===== src/rtl/command_dispatcher.sv =====
// command_dispatcher: turns a 2-byte UART frame (address, request) into a decoder dispatch
module command_dispatcher #(
  parameter int NUM_DEVICES  = 1,
  parameter int BYTE_TIMEOUT = 5000000,
  parameter int RESP_TIMEOUT = 10000000
) (
  input  logic        clock,
  input  logic        reset_n,
  input  logic [7:0]  rx_data,
  input  logic        rx_valid,
  input  logic        finished,
  output logic        enable,
  output logic [31:0] device_selector,
  output logic [7:0]  request,
  output logic        busy,
  output logic        frame_error,
  output logic        timeout_error,
  output logic        overrun
);
  localparam logic [27:0] BYTE_LAST = 28'(BYTE_TIMEOUT - 1);
  localparam logic [27:0] RESP_LAST = 28'(RESP_TIMEOUT - 1);
  typedef enum logic [1:0] {WAIT_ADDR, WAIT_CMD, WAIT_DONE} state_t;
  state_t state, next_state;
  logic [4:0] addr, addr_d;
  logic addr_ok, addr_ok_d;
  logic [27:0] byte_cnt, byte_cnt_d, resp_cnt, resp_cnt_d;
  logic enable_d, busy_d, frame_error_d, timeout_error_d, overrun_d;
  logic [31:0] device_selector_d;
  logic [7:0] request_d;
  logic byte_last, resp_last;
  assign byte_last = byte_cnt == BYTE_LAST;
  assign resp_last = resp_cnt == RESP_LAST;
  // state, counters and all registered outputs; reset drops enable immediately
  always_ff @(posedge clock or negedge reset_n) begin
    if (!reset_n) begin
      state           <= WAIT_ADDR;
      addr            <= '0;
      addr_ok         <= 1'b0;
      byte_cnt        <= '0;
      resp_cnt        <= '0;
      enable          <= 1'b0;
      busy            <= 1'b0;
      request         <= '0;
      device_selector <= '0;
      frame_error     <= 1'b0;
      timeout_error   <= 1'b0;
      overrun         <= 1'b0;
    end else begin
      state           <= next_state;
      addr            <= addr_d;
      addr_ok         <= addr_ok_d;
      byte_cnt        <= byte_cnt_d;
      resp_cnt        <= resp_cnt_d;
      enable          <= enable_d;
      busy            <= busy_d;
      request         <= request_d;
      device_selector <= device_selector_d;
      frame_error     <= frame_error_d;
      timeout_error   <= timeout_error_d;
      overrun         <= overrun_d;
    end
  end
  // frame sequencing: a byte always beats a timeout, finished always beats a timeout
  always_comb begin
    next_state = WAIT_ADDR;
    case (state)
      WAIT_ADDR: next_state = rx_valid ? WAIT_CMD : WAIT_ADDR;
      WAIT_CMD:  next_state = (rx_valid && addr_ok) ? WAIT_DONE : (rx_valid || byte_last) ? WAIT_ADDR : WAIT_CMD;
      WAIT_DONE: next_state = (finished || resp_last) ? WAIT_ADDR : WAIT_DONE;
      default:   next_state = WAIT_ADDR;
    endcase
  end
  // next values of outputs and counters; request/device_selector persist after completion
  always_comb begin
    addr_d            = addr;
    addr_ok_d         = addr_ok;
    byte_cnt_d        = byte_cnt;
    resp_cnt_d        = resp_cnt;
    enable_d          = enable;
    busy_d            = busy;
    request_d         = request;
    device_selector_d = device_selector;
    frame_error_d     = 1'b0;
    timeout_error_d   = 1'b0;
    overrun_d         = 1'b0;
    case (state)
      WAIT_ADDR: begin
        if (rx_valid) begin
          addr_d     = rx_data[4:0];
          addr_ok_d  = {24'd0, rx_data} < 32'(NUM_DEVICES);
          byte_cnt_d = '0;
        end
      end
      WAIT_CMD: begin
        byte_cnt_d    = byte_last ? byte_cnt : byte_cnt + 28'd1;
        frame_error_d = rx_valid ? !addr_ok : byte_last;
        if (rx_valid && addr_ok) begin
          request_d         = rx_data;
          device_selector_d = 32'd1 << addr;
          enable_d          = 1'b1;
          busy_d            = 1'b1;
          resp_cnt_d        = '0;
        end
      end
      WAIT_DONE: begin
        resp_cnt_d      = resp_last ? resp_cnt : resp_cnt + 28'd1;
        timeout_error_d = !finished && resp_last;
        overrun_d       = rx_valid;
        if (finished || resp_last) begin
          enable_d = 1'b0;
          busy_d   = 1'b0;
        end
      end
      default: begin
        addr_d = addr;
      end
    endcase
  end
endmodule


===== config.mk =====
export PLATFORM = asap7
export DESIGN_NAME = command_dispatcher
export DESIGN_NICKNAME = d
export VERILOG_FILES = /design/src/rtl/command_dispatcher.sv
export SDC_FILE = /design/constraint.sdc
export NUM_CORES = 1
export LEC_CHECK = 0
export BUFFER_PORTS_ARGS = -buffer_cell BUFx2_ASAP7_75t_R
export CAP_MARGIN = 40
export CORE_UTILIZATION = 50
export CORNER = BC
export CTS_CLUSTER_SIZE = 24
export DETAILED_ROUTE_END_ITERATION = 10
export GPL_TIMING_DRIVEN = 0
export PLACE_DENSITY_LB_ADDON = 0.2
export SYNTH_ARGS = -nofsm -noshare
export SYNTH_HDL_FRONTEND = slang
export SYNTH_SLANG_ARGS = --single-unit

===== constraint.sdc =====
# times in ps, capacitances in fF
create_clock -name clock -period 210 [get_ports clock]
set_input_delay 63 -clock clock [delete_from_list [all_inputs] [get_ports clock]]
set_output_delay 63 -clock clock [all_outputs]
set_load 1 [all_outputs]

== Word level (Yosys, flattened, before mapping) ==
Index checks and enable logic that the tools add are counted.

* Flip-flop bits (word level): 108
* Input bits: 12

* Add/subtract/negate cells: 2
* Muxes and demuxes: 18
* Reductions and logical operators: 14
* Shifts and indexed selects: 1
* Equal/unequal tests: 9
* Order comparisons: 1

{| class="wikitable"
|+ Operator list
! cell !! number
|-
| $mux 28 || 4
|-
| $pmux 28 s2 || 2
|-
| $add 28x1->28 const B || 2
|-
| $shl 1x5->32 const A || 1
|-
| $eq 28x23->1 const B || 1
|-
| $eq 28x24->1 const B || 1
|-
| $ne 2x2->1 const B || 5
|-
| $reduce_and 3->1 || 3
|-
| $lt 8x1->1 const B || 1
|-
| $mux 1 || 8
|-
| $pmux 2 s3 || 1
|-
| $mux 2 || 2
|-
| $reduce_and 2->1 || 2
|-
| $reduce_bool 2->1 || 2
|-
| $eq 2x1->1 const B || 1
|-
| $eq 2x2->1 const B || 1
|-
| $logic_and 1x1->1 || 2
|-
| $logic_not 1->1 || 2
|-
| $logic_not 2->1 || 1
|-
| $logic_or 1x1->1 || 2
|-
| $pmux 1 s2 || 1
|}

== Depth between registers and ports, before layout ==
Gate-level depths: netlist of run 1.

* Depth in word-level cells: 5
* Depth in mapped cells: 8
* Gate-level depth less buffers: 6

== Worst setup path before layout of run 1 ==
Ideal clock, no wire load.

* Path type: register -> register
* Start point: reg resp_cnt[0]
* End point: reg resp_cnt[27]
* Arrival: 224.8 ps
* Setup time: 14.8 ps
* Required time: 195.2 ps
* Stages on the path, launching flop included: 7
* Path slack: -29.5 ps
* Path buffers: 0
* Cells stage by stage: DFFASRHQNx1 OR5x1 OR4x2 OR2x2 OR4x2 OAI21x1 AND3x2

* Longest elaborated chain between the ends: 3

{| class="wikitable"
|+ Ends and longest elaborated chain
! item !! line !! source
|-
| from (decl) || 26 || <nowiki>logic [27:0] byte_cnt, byte_cnt_d, resp_cnt, resp_cnt_d;</nowiki>
|-
| from (signal assigned) || 53 || <nowiki>resp_cnt <= resp_cnt_d;</nowiki>
|-
| $add 28x1->28 / $eq 28x24->1 (equally long branches) || 106, 32 ||
|-
| $mux 28 / $ne 2x2->1 (equally long branches) || -- ||
|-
| $pmux 28 s2 / $reduce_and 3->1 (equally long branches) || -- ||
|}

Several ways; a longest one is shown, not always the timed one. The select of a mux whose other input is x is not followed.
A chain may end at the register's enable or synchronous reset.

== Final worst setup path of run 1 ==
* Start point: reg resp_cnt[3]
* End point: reg resp_cnt[5]

Same word-level chain as after synthesis.

==> results.py, run 1 <==
metrics = {
    "outcome": {
        "status": "finished, violations left",
        "violations": "negative setup slack",
    },
    "yosys": {
        "ys_seq_elements": 108,
        "synth_compound_area_share_pct": 19.4,
        "synth_top_area_share_pct": 50.9,
        "yosys.area_share.simple_pct": 21.6,
        "yosysTopAreaCell": "DFFASRHQNx1",
        "ys_seq_area_share_pct": 50.9,
        "async_flop_share_pct": 100,
        "syn-instance-count": 553,
        "synth-xor-area-share_pct": 0.417,
        "synth_comb_area_leader": "simple AND/OR/NAND/NOR gates",
        "ys.flop_type": "DFFASRHQNx1",
        "yosysUniqueCellTypes": 30,
        "netlist_area_um2": 80.4,
        "synth_area_leaders": "DFFASRHQNx1 (51%), INVx1 (5.2%), OAI22x1 (5.1%)",
        "syn_avg_cell_area_um2": 0.145,
        "synth_fa_ha_area_share_pct": 0,
        "ys.warnings.count": 1,
    },
    "cells_and_area": {
        "final_util_pct": 65.1,
        "layout-drive-gt1-share_pct": 30.5,
        "n_antenna_cell": 0,
        "nNetsFinal": 803,
        "n_fill_cell": 806,
        "area_growth_pct": 27.1,
    },
    "critical_path": {
        "critPathLaunchType": "flip-flop",
        "end_kind": "flip-flop",
        "path_max_fanout": 7,
        "reg2reg_from": "resp_cnt[3]",
        "r2r_setup_slack_ps": -24,
        "reg2reg_to": "resp_cnt[5]",
        "critPathArrivalTime_ps": 273,
        "rr_worst_depth": 8,
        "crit_start": "resp_cnt[3]",
        "critPathKind": "reg -> reg",
        "cp.required_ps": 249,
    },
    "floorplan": {
        "die_h_um": 14.7,
        "die-area_um2": 216,
        "design.core.area_um2": 157,
        "pin_count": 57,
        "rows": 46,
        "die_x_um": 14.7,
        "initial_core_util_pct": 51.2,
    },
    "timing": {
        "fin_skew_ps": 4.09,
        "hold_viol_final": 0,
        "tightestPinTransition_ps": 145,
        "max_freq_mhz": 4280,
        "relSlewSlack_pct": 54.7,
        "period_needed_ps": 234,
        "rsz0062_at_grt": "yes",
        "finalCritPeriodShare_pct": 111,
        "slew_viol_final": 0,
        "finalWorstSetupSlack_ps": -23.7,
        "whs_ps": 18.3,
        "setup_tns_ps": -468,
        "final-setup-viol-count": 46,
    },
    "global_route": {
        "track_usage_pct": 10.0,
        "grt_pass1_wl_mm": 2.79,
        "grt_max_degree": 40,
        "grt_pass1_vias": 5578,
        "grt.overflow.total": 0,
    },
    "drt": {
        "dr_total_vias": 6149,
        "routedWlPerCell_um": 1.95,
        "drt-m2-wl_um": 604,
        "vias_per_cell": 6.92,
        "m4_length_um": 210,
        "wl_mm": 1.73,
        "drc": 0,
        "drt_pre_antenna_iters": 4,
        "final_antenna_net_count": 0,
        "wl_m3_um": 877,
        "drtIter0Drc": 138,
    },
    "min_path": {
        "worstHoldStart": "finished",
        "min_path_cells": 2,
        "hp-class": "in -> reg",
        "whs_endpoint": "state[1]",
    },
    "placement": {
        "dp_hpwl_mm": 1.19,
        "globalplace.congestion": 0.586,
        "placement.io_buffers": 56,
    },
    "run": {
        "maxCapViolCount": 0,
    },
    "clock_tree": {
        "clk_path_buf_depth": 2,
        "hold_buffers": 0,
        "insertion_delay_ps": 52,
        "cts-root-buf": "BUFx4",
        "clk_pin_slew_ps": 25,
        "htreeDepth": 3,
        "clkSinkCount": 108,
        "cts_tree": "built",
        "numCtsBuffers": 9,
    },
    "power": {
        "ir_drop_v": 0.00428,
        "powerDensity_nw_per_um2": 13300,
        "finalPower_mw": 1.36,
        "p_leak_nw": 62.4,
    },
}
-- per-layer routing --
| layer | share of wire (%) | up-vias | track usage, % |
|---|---|---|---|
| M3 | 51 | 413 | 20.4 |
| M5 | 2.3 | 0 | 2.77 |
| M4 | 12 | 44 | 2.57 |
| M7 | 0 | - | 0 |
| M6 | 0 | 0 | 0 |
| M2 | 35 | 3414 | 23.3 |
| M1 | - | 2278 | - |
-- stage by stage --
step | instance area [um2] | std cells | setup slack (ps)
2_1_floorplan | 85.5 | 660 | -29.5
3_3_place_gp | 92.3 | 808 | -41.7
3_5_place_dp | 92.9 | 810 | -42.1
4_1_cts | 101 | 881 | -18.5
5_1_grt | 102 | 888 | -25.1
6_report | 102 | 888 | -23.7
-- layout make-up --
class	instances	area, um2	share of cell area [%]
Timing Repair Buffer	121	10.9	10.7
Tie cell	108	4.72	4.62
Sequential cell	108	40.9	40.1
Clock buffer	10	1.09	1.07
Inverter	96	4.23	4.14
Clock inverter	6	1.06	1.04
Buffer	23	2.58	2.53
Multi-Input combinational cell	324	33.9	33.2
Tap cell	92	2.68	2.63
-- cells in the final DEF (no fill, tap or decap), drive strengths merged, types with 3 or more instances in the layout --
master / n
AND3: 26
AOI21: 6
OAI21: 21
OR4: 24
AOI211: 5
OR3: 31
NAND2: 21
NOR2: 22
DFFASRHQN: 108
OAI22: 28
INV: 100
AND4: 6
AO32: 6
OR2: 17
BUF: 154
OA21: 7
OR5: 13
OA211: 21
TIEHI: 108
AND5: 3
AO21: 43
AND2: 19
-- sequential cells by signal (all words and copies together), names as in the netlist --
register,cells
overrun,1
busy,1
request,8
resp_cnt,28
timeout_error,1
state,2
frame_error,1
device_selector,32
byte_cnt,28
addr,5
addr_ok,1
-- power by group --
part | switching [mW] | internal (mW)
Sequential | 0.0420 | 0.589
Combinational | 0.166 | 0.123
Clock | 0.287 | 0.151
Total | 0.495 | 0.862
-- synthesized netlist by cell type, types with 2 or more instances --
cell type	n
INVx1	96
DFFASRHQNx1	108
OR4x1	22
AND3x1	25
AND5x1	3
OA21x2	6
AND2x2	19
OAI22x1	28
AND4x1	6
OR2x2	17
NOR2x1	22
OR4x2	2
NAND2x1	21
BUFx2	23
OA211x2	21
AO32x1	6
OR3x1	31
AOI211x1	5
AOI21x1	6
OR5x1	13
NOR3x1	2
AO21x1	43
OAI21x1	21
-- worst max path at each step --
stage                    to  depth (start not counted)
4_1_cts        byte_cnt[25]                          7
5_1_grt         resp_cnt[0]                          9
3_5_place_dp   resp_cnt[27]                          6
3_3_place_gp   resp_cnt[27]                          6
6_report        resp_cnt[5]                          8
2_1_floorplan  resp_cnt[27]                          6
-- timing repair --
action | CTS | global route
endpoints found under the setup margin | 89 | 84
gates cloned | 5 | 0
pin swaps | 49 | 29
gates resized for setup | 29 | 16
setup buffers | 52 | 8
-- cell families (layout without fill, tap and decap cells) --
| kind of cell | count (synthesis) | in the layout |
|---|---|---|
| compound gates | 136 | 137 |
| flops | 108 | 108 |
| other cells | 1 | 108 |
| buf+inv | 121 | 256 |
| xor+xnor | 2 | 2 |
| simple gates | 185 | 185 |
-- worst max-delay path, cell delays in order (launching register included) --
cell and delay, ps:
DFFASRHQNx1 46, OR5x1 42, BUFx3 18, OR3x2 27, OAI21x1 14, BUFx6f 19
BUFx12f 16, AO32x1 17, AO21x1 14
Note: power is estimated with default switching activity, not from simulation.
==> inputs of run 2 (changes only) <==
- PLACE_DENSITY: unset -> 0.69
- PLACE_DENSITY_LB_ADDON: 0.2 -> unset
==> results.py, run 2 (synthesis gave the netlist of run 1 again) <==
metrics = {
    "outcome": {
        "status": "finished, violations left",
        "violations": "negative setup slack",
    },
    "floorplan": {
        "die-area_um2": 216,
        "initial_core_util_pct": 51.2,
        "die_x_um": 14.7,
        "rows": 46,
        "die_h_um": 14.7,
        "design.core.area_um2": 157,
        "pin_count": 57,
    },
    "drt": {
        "final_antenna_net_count": 0,
        "drc": 0,
        "dr_total_vias": 6252,
        "drt_pre_antenna_iters": 4,
        "wl_mm": 1.73,
        "routedWlPerCell_um": 1.93,
        "drtIter0Drc": 154,
        "vias_per_cell": 7.00,
    },
    "cells_and_area": {
        "layout_common_cells": "DFFASRHQNx1 (108), TIEHIx1 (108), INVx1 (96), BUFx2 (68), BUFx3 (65)",
        "area_growth_pct": 26.9,
        "layout-drive-gt1-share_pct": 30.7,
        "reg.largest.list": "device_selector: 32 flops, byte_cnt: 28 flops, resp_cnt: 28 flops",
        "multi_input_area_um2": 33.8,
        "register_area_um2": 40.9,
        "n_antenna_cell": 0,
        "regMostFlops": "device_selector",
        "nNetsFinal": 808,
        "stdcell_count": 893,
        "n_fill_cell": 832,
        "largest_register_ffs": 32,
    },
    "min_path": {
        "hp-class": "in -> reg",
    },
    "power": {
        "powerDensity_nw_per_um2": 13300,
        "p_leak_nw": 62.7,
        "finalPower_mw": 1.36,
        "ir_drop_v": 0.00412,
    },
    "clock_tree": {
        "clkSinkCount": 108,
        "cts_tree": "built",
        "cts-root-buf": "BUFx4",
        "numCtsBuffers": 9,
        "insertion_delay_ps": 51,
        "clk_path_buf_depth": 2,
        "htreeDepth": 3,
        "hold_buffers": 0,
        "clk_pin_slew_ps": 25,
    },
    "critical_path": {
        "reg2reg_to": "resp_cnt[5]",
        "cp.required_ps": 246,
        "critPathKind": "reg -> reg",
        "critPathArrivalTime_ps": 267,
        "cpMaxStageDelayCell": "DFFASRHQNx1",
        "end_kind": "flip-flop",
        "reg2reg_from": "resp_cnt[19]",
        "rr_worst_depth": 7,
        "crit_end": "resp_cnt[5]",
        "r2r_setup_slack_ps": -21,
        "crit_start": "resp_cnt[19]",
        "path_max_fanout": 7,
        "cp_slowest_stage_delay_ps": 58,
        "worstPathCellList": "OR5x1, OR4x1, OAI21x1, BUFx6f, BUFx12f, AO32x1, AO21x1",
        "critPathLaunchType": "flip-flop",
    },
    "timing": {
        "tightestPinTransition_ps": 112,
        "finalCritPeriodShare_pct": 110,
        "setup_tns_ps": -568,
        "finalWorstSetupSlack_ps": -20.7,
        "fin_skew_ps": 4.95,
        "final-setup-viol-count": 55,
        "slew_viol_final": 0,
        "hold_viol_final": 0,
        "period_needed_ps": 231,
        "max_freq_mhz": 4340,
        "relSlewSlack_pct": 65.1,
        "whs_ps": 20.5,
        "rsz0062_at_grt": "yes",
    },
    "run": {
        "maxCapViolCount": 0,
    },
    "global_route": {
        "grt.overflow.total": 0,
        "grt_max_degree": 42,
        "grt_pass1_wl_mm": 2.72,
        "track_usage_pct": 9.80,
        "grt_pass1_vias": 5585,
    },
    "placement": {
        "globalplace.congestion": 0.592,
        "place_inst": 810,
        "placement.io_buffers": 56,
        "dp_hpwl_mm": 1.21,
    },
}
==> run 2: cell count changes in the layout (fill, tap and decap cells not counted), moves of 2 or more <==
cell,previous run,this run
BUFx3,56,65
INVx2,2,0
INVx1,94,96
BUFx6f,15,10
==> run 2: metrics by stage <==
| step | utilization, % | setup WS, ps | cell area (um2) |
|---|---|---|---|
| finish | 65.0 | -20.7 | 102 |
| global route | 65.0 | -23.2 | 102 |
| global placement | 58.8 | -41.9 | 92.3 |
| detailed placement | 59.2 | -43.0 | 92.9 |
| CTS | 63.6 | -20.4 | 99.8 |
| floorplan | - | -29.5 | 85.5 |
==> run 2: power breakdown <==
| part | leakage [nW] | switching [mW] | total [mW] | internal [mW] |
|---|---|---|---|---|
| logic | 49.4 | 0.162 | 0.282 | 0.121 |
| clock network | 1.40 | 0.268 | 0.446 | 0.177 |
| registers | 11.9 | 0.0428 | 0.631 | 0.589 |
| total | 62.7 | 0.473 | 1.36 | 0.887 |
==> run 2: per-layer routing <==
layer	routed length, um	track usage (%)	vias up
M1	-	-	2285
M2	632	23.2	3475
M3	867	19.9	438
M4	183	2.35	52
M5	42	2.54	2
M6	0	0	0
M7	0	0	-
==> run 2: how the worst min path moves through the flow <==
stage / start / endpoint / slack [ps] / cells after the start
global placement: byte_cnt[2] / byte_cnt[2] / 38 / 1
global route: finished / state[1] / 16 / 2
finish: finished / state[1] / 21 / 2
CTS: finished / state[1] / 19 / 2
floorplan: byte_cnt[2] / byte_cnt[2] / 37 / 1
detailed placement: device_selector[9] / device_selector[9] / 39 / 1
==> run 2: layout make-up <==
| cell class | instances | area share [%] |
|---|---|---|
| flip-flops and latches | 108 | 40.1 |
| multi-input cells | 323 | 33.1 |
| repair buffers | 128 | 11.3 |
| tie cells | 108 | 4.63 |
| inverters | 96 | 4.11 |
| well taps | 92 | 2.63 |
| plain buffers | 22 | 2.36 |
| clock buffers | 12 | 1.37 |
| clock inverters | 4 | 0.371 |
==> run 2: repair_timing <==
| action | CTS | global route |
|---|---|---|
| gates cloned | 2 | 0 |
| gates resized for setup | 20 | 17 |
| pin swaps | 45 | 30 |
| setup buffers | 51 | 17 |
| endpoints found under the setup margin | 90 | 80 |
==> run 2: critical path, delay by kind of cell, from the launching register on <==
kind / cells / cell delay, ps
flops: 1 / 58
compound gates: 3 / 47
simple gates: 2 / 70
buf+inv: 2 / 35
==> inputs of run 3 (changes only) <==
- CAP_MARGIN: 40 -> 15
- GPL_TIMING_DRIVEN: 0 -> unset
- SKIP_CTS_REPAIR_TIMING: unset -> 1
==> results.py, run 3 (synthesis gave the netlist of run 1 again) <==
metrics = {
    "timing": {
        "final-setup-viol-count": 38,
        "period_needed_ps": 229,
        "slew_viol_final": 0,
        "fin_skew_ps": 4.98,
        "tightestPinTransition_ps": 99.5,
        "relSlewSlack_pct": 68.9,
        "finalWorstSetupSlack_ps": -19.0,
        "max_freq_mhz": 4370,
        "finalCritPeriodShare_pct": 109,
        "rsz0062_at_grt": "yes",
        "hold_viol_final": 0,
    },
    "global_route": {
        "grt.overflow.total": 0,
        "grt_pass1_wl_mm": 2.67,
        "grt_pass1_vias": 5575,
        "grt_max_degree": 27,
        "track_usage_pct": 9.55,
    },
    "outcome": {
        "violations": "negative setup slack",
        "status": "finished, violations left",
    },
    "floorplan": {
        "rows": 46,
        "pin_count": 57,
        "initial_core_util_pct": 51.2,
        "die_x_um": 14.7,
        "die_h_um": 14.7,
        "design.core.area_um2": 157,
        "die-area_um2": 216,
    },
    "critical_path": {
        "crit_start": "resp_cnt[0]",
        "critPathLaunchType": "flip-flop",
        "critPathKind": "reg -> reg",
        "critPathArrivalTime_ps": 267,
        "cp.required_ps": 248,
        "r2r_setup_slack_ps": -19,
        "end_kind": "flip-flop",
        "path_max_fanout": 6,
        "reg2reg_from": "resp_cnt[0]",
    },
    "cells_and_area": {
        "layout-drive-gt1-share_pct": 31.9,
        "register_area_um2": 40.9,
        "regMostFlops": "device_selector",
        "final_util_pct": 66.3,
        "multi_input_area_um2": 33.6,
        "n_fill_cell": 829,
        "area_growth_pct": 29.4,
        "layout_common_cells": "DFFASRHQNx1 (108), TIEHIx1 (108), BUFx3 (100), INVx1 (96), BUFx2 (56)",
        "largest_register_ffs": 32,
        "reg.largest.list": "device_selector: 32 flops, byte_cnt: 28 flops, resp_cnt: 28 flops",
        "stdcell_count": 917,
        "n_antenna_cell": 0,
        "nNetsFinal": 832,
    },
    "clock_tree": {
        "numCtsBuffers": 9,
        "cts-root-buf": "BUFx4",
        "cts_tree": "built",
        "clkSinkCount": 108,
        "clk_path_buf_depth": 2,
        "htreeDepth": 3,
        "clk_pin_slew_ps": 25,
        "insertion_delay_ps": 52,
    },
    "drt": {
        "wl_mm": 1.64,
        "drtIter0Drc": 127,
        "routedWlPerCell_um": 1.79,
        "final_antenna_net_count": 0,
        "dr_total_vias": 6136,
        "drc": 0,
        "vias_per_cell": 6.69,
        "drt_pre_antenna_iters": 3,
    },
    "power": {
        "powerDensity_nw_per_um2": 13200,
        "p_leak_nw": 64.8,
        "ir_drop_v": 0.00469,
    },
    "placement": {
        "globalplace.congestion": 0.574,
        "placement.io_buffers": 56,
        "dp_hpwl_mm": 1.25,
        "place_inst": 885,
    },
    "min_path": {
        "worstHoldStart": "finished",
        "hp-class": "in -> reg",
    },
    "run": {
        "maxCapViolCount": 0,
    },
}
-- run 3: changes by cell type in the layout (fill, tap and decap cells not counted), moves of 2 or more --
cell	previous run	this run
BUFx6f	10	18
OR3x1	24	29
BUFx16f	2	0
BUFx3	65	100
BUFx12f	4	0
BUFx2	68	56
BUFx4f	2	0
OR3x2	7	2
-- run 3: area by class of cell --
class                      count  area share, %
clock inverter                 6           1.25
sequential                   108           39.3
inverter                      96           4.04
clock buffer                  10           1.11
timing repair buffer         174           14.9
tap                           92           2.58
multi-input combinational    323           32.3
tie                          108           4.54
-- run 3: path summary, 6_finish.rpt --
| check | end | depth (start not counted) |
|---|---|---|
| worst max-delay path | resp_cnt[27] | 6 |
| worst min-delay path | state[1] | 2 |
| worst max register to register | resp_cnt[27] | 6 |
| worst min register to register | device_selector[17] | 1 |
| max in group asynchronous | resp_cnt[9] | 2 |
| min in group asynchronous | request[3] | 1 |
-- run 3: power by group --
group | internal [mW] | total [mW] | switching, mW
Combinational | 0.119 | 0.281 | 0.162
Clock | 0.166 | 0.463 | 0.298
Sequential | 0.588 | 0.628 | 0.0393
-- run 3: metrics by stage --
stage | hold slack [ps] | setup TNS (ps) | power, mW | worst slack [ps] | cell area [um2]
6_report | 18.7 | -379 | 1.37 | -19.0 | 104
5_1_grt | 14.9 | -627 | 1.42 | -25.2 | 104
4_1_cts | 16.0 | -328 | 1.37 | -22.8 | 102
3_5_place_dp | 38.8 | -205 | 0.922 | -18.4 | 99.7
3_3_place_gp | 38.6 | -141 | 0.918 | -15.3 | 99.7
2_1_floorplan | 37.3 | -197 | 0.818 | -29.5 | 85.5
-- run 3: layer usage --
metal	vias up	GRT usage (%)	wire length, um
M7	-	0	0
M6	0	0	0
M5	0	2.97	43
M4	39	1.92	153
M3	339	19.7	836
M2	3424	22.0	611
M1	2334	-	-
-- run 3: critical path, stage by stage, from the launching register on --
cell and delay [ps]:
DFFASRHQNx1 45, OR5x1 45, OR4x2 36, OR2x2 19, OR4x2 37, OAI21x1 11
AND3x2 20
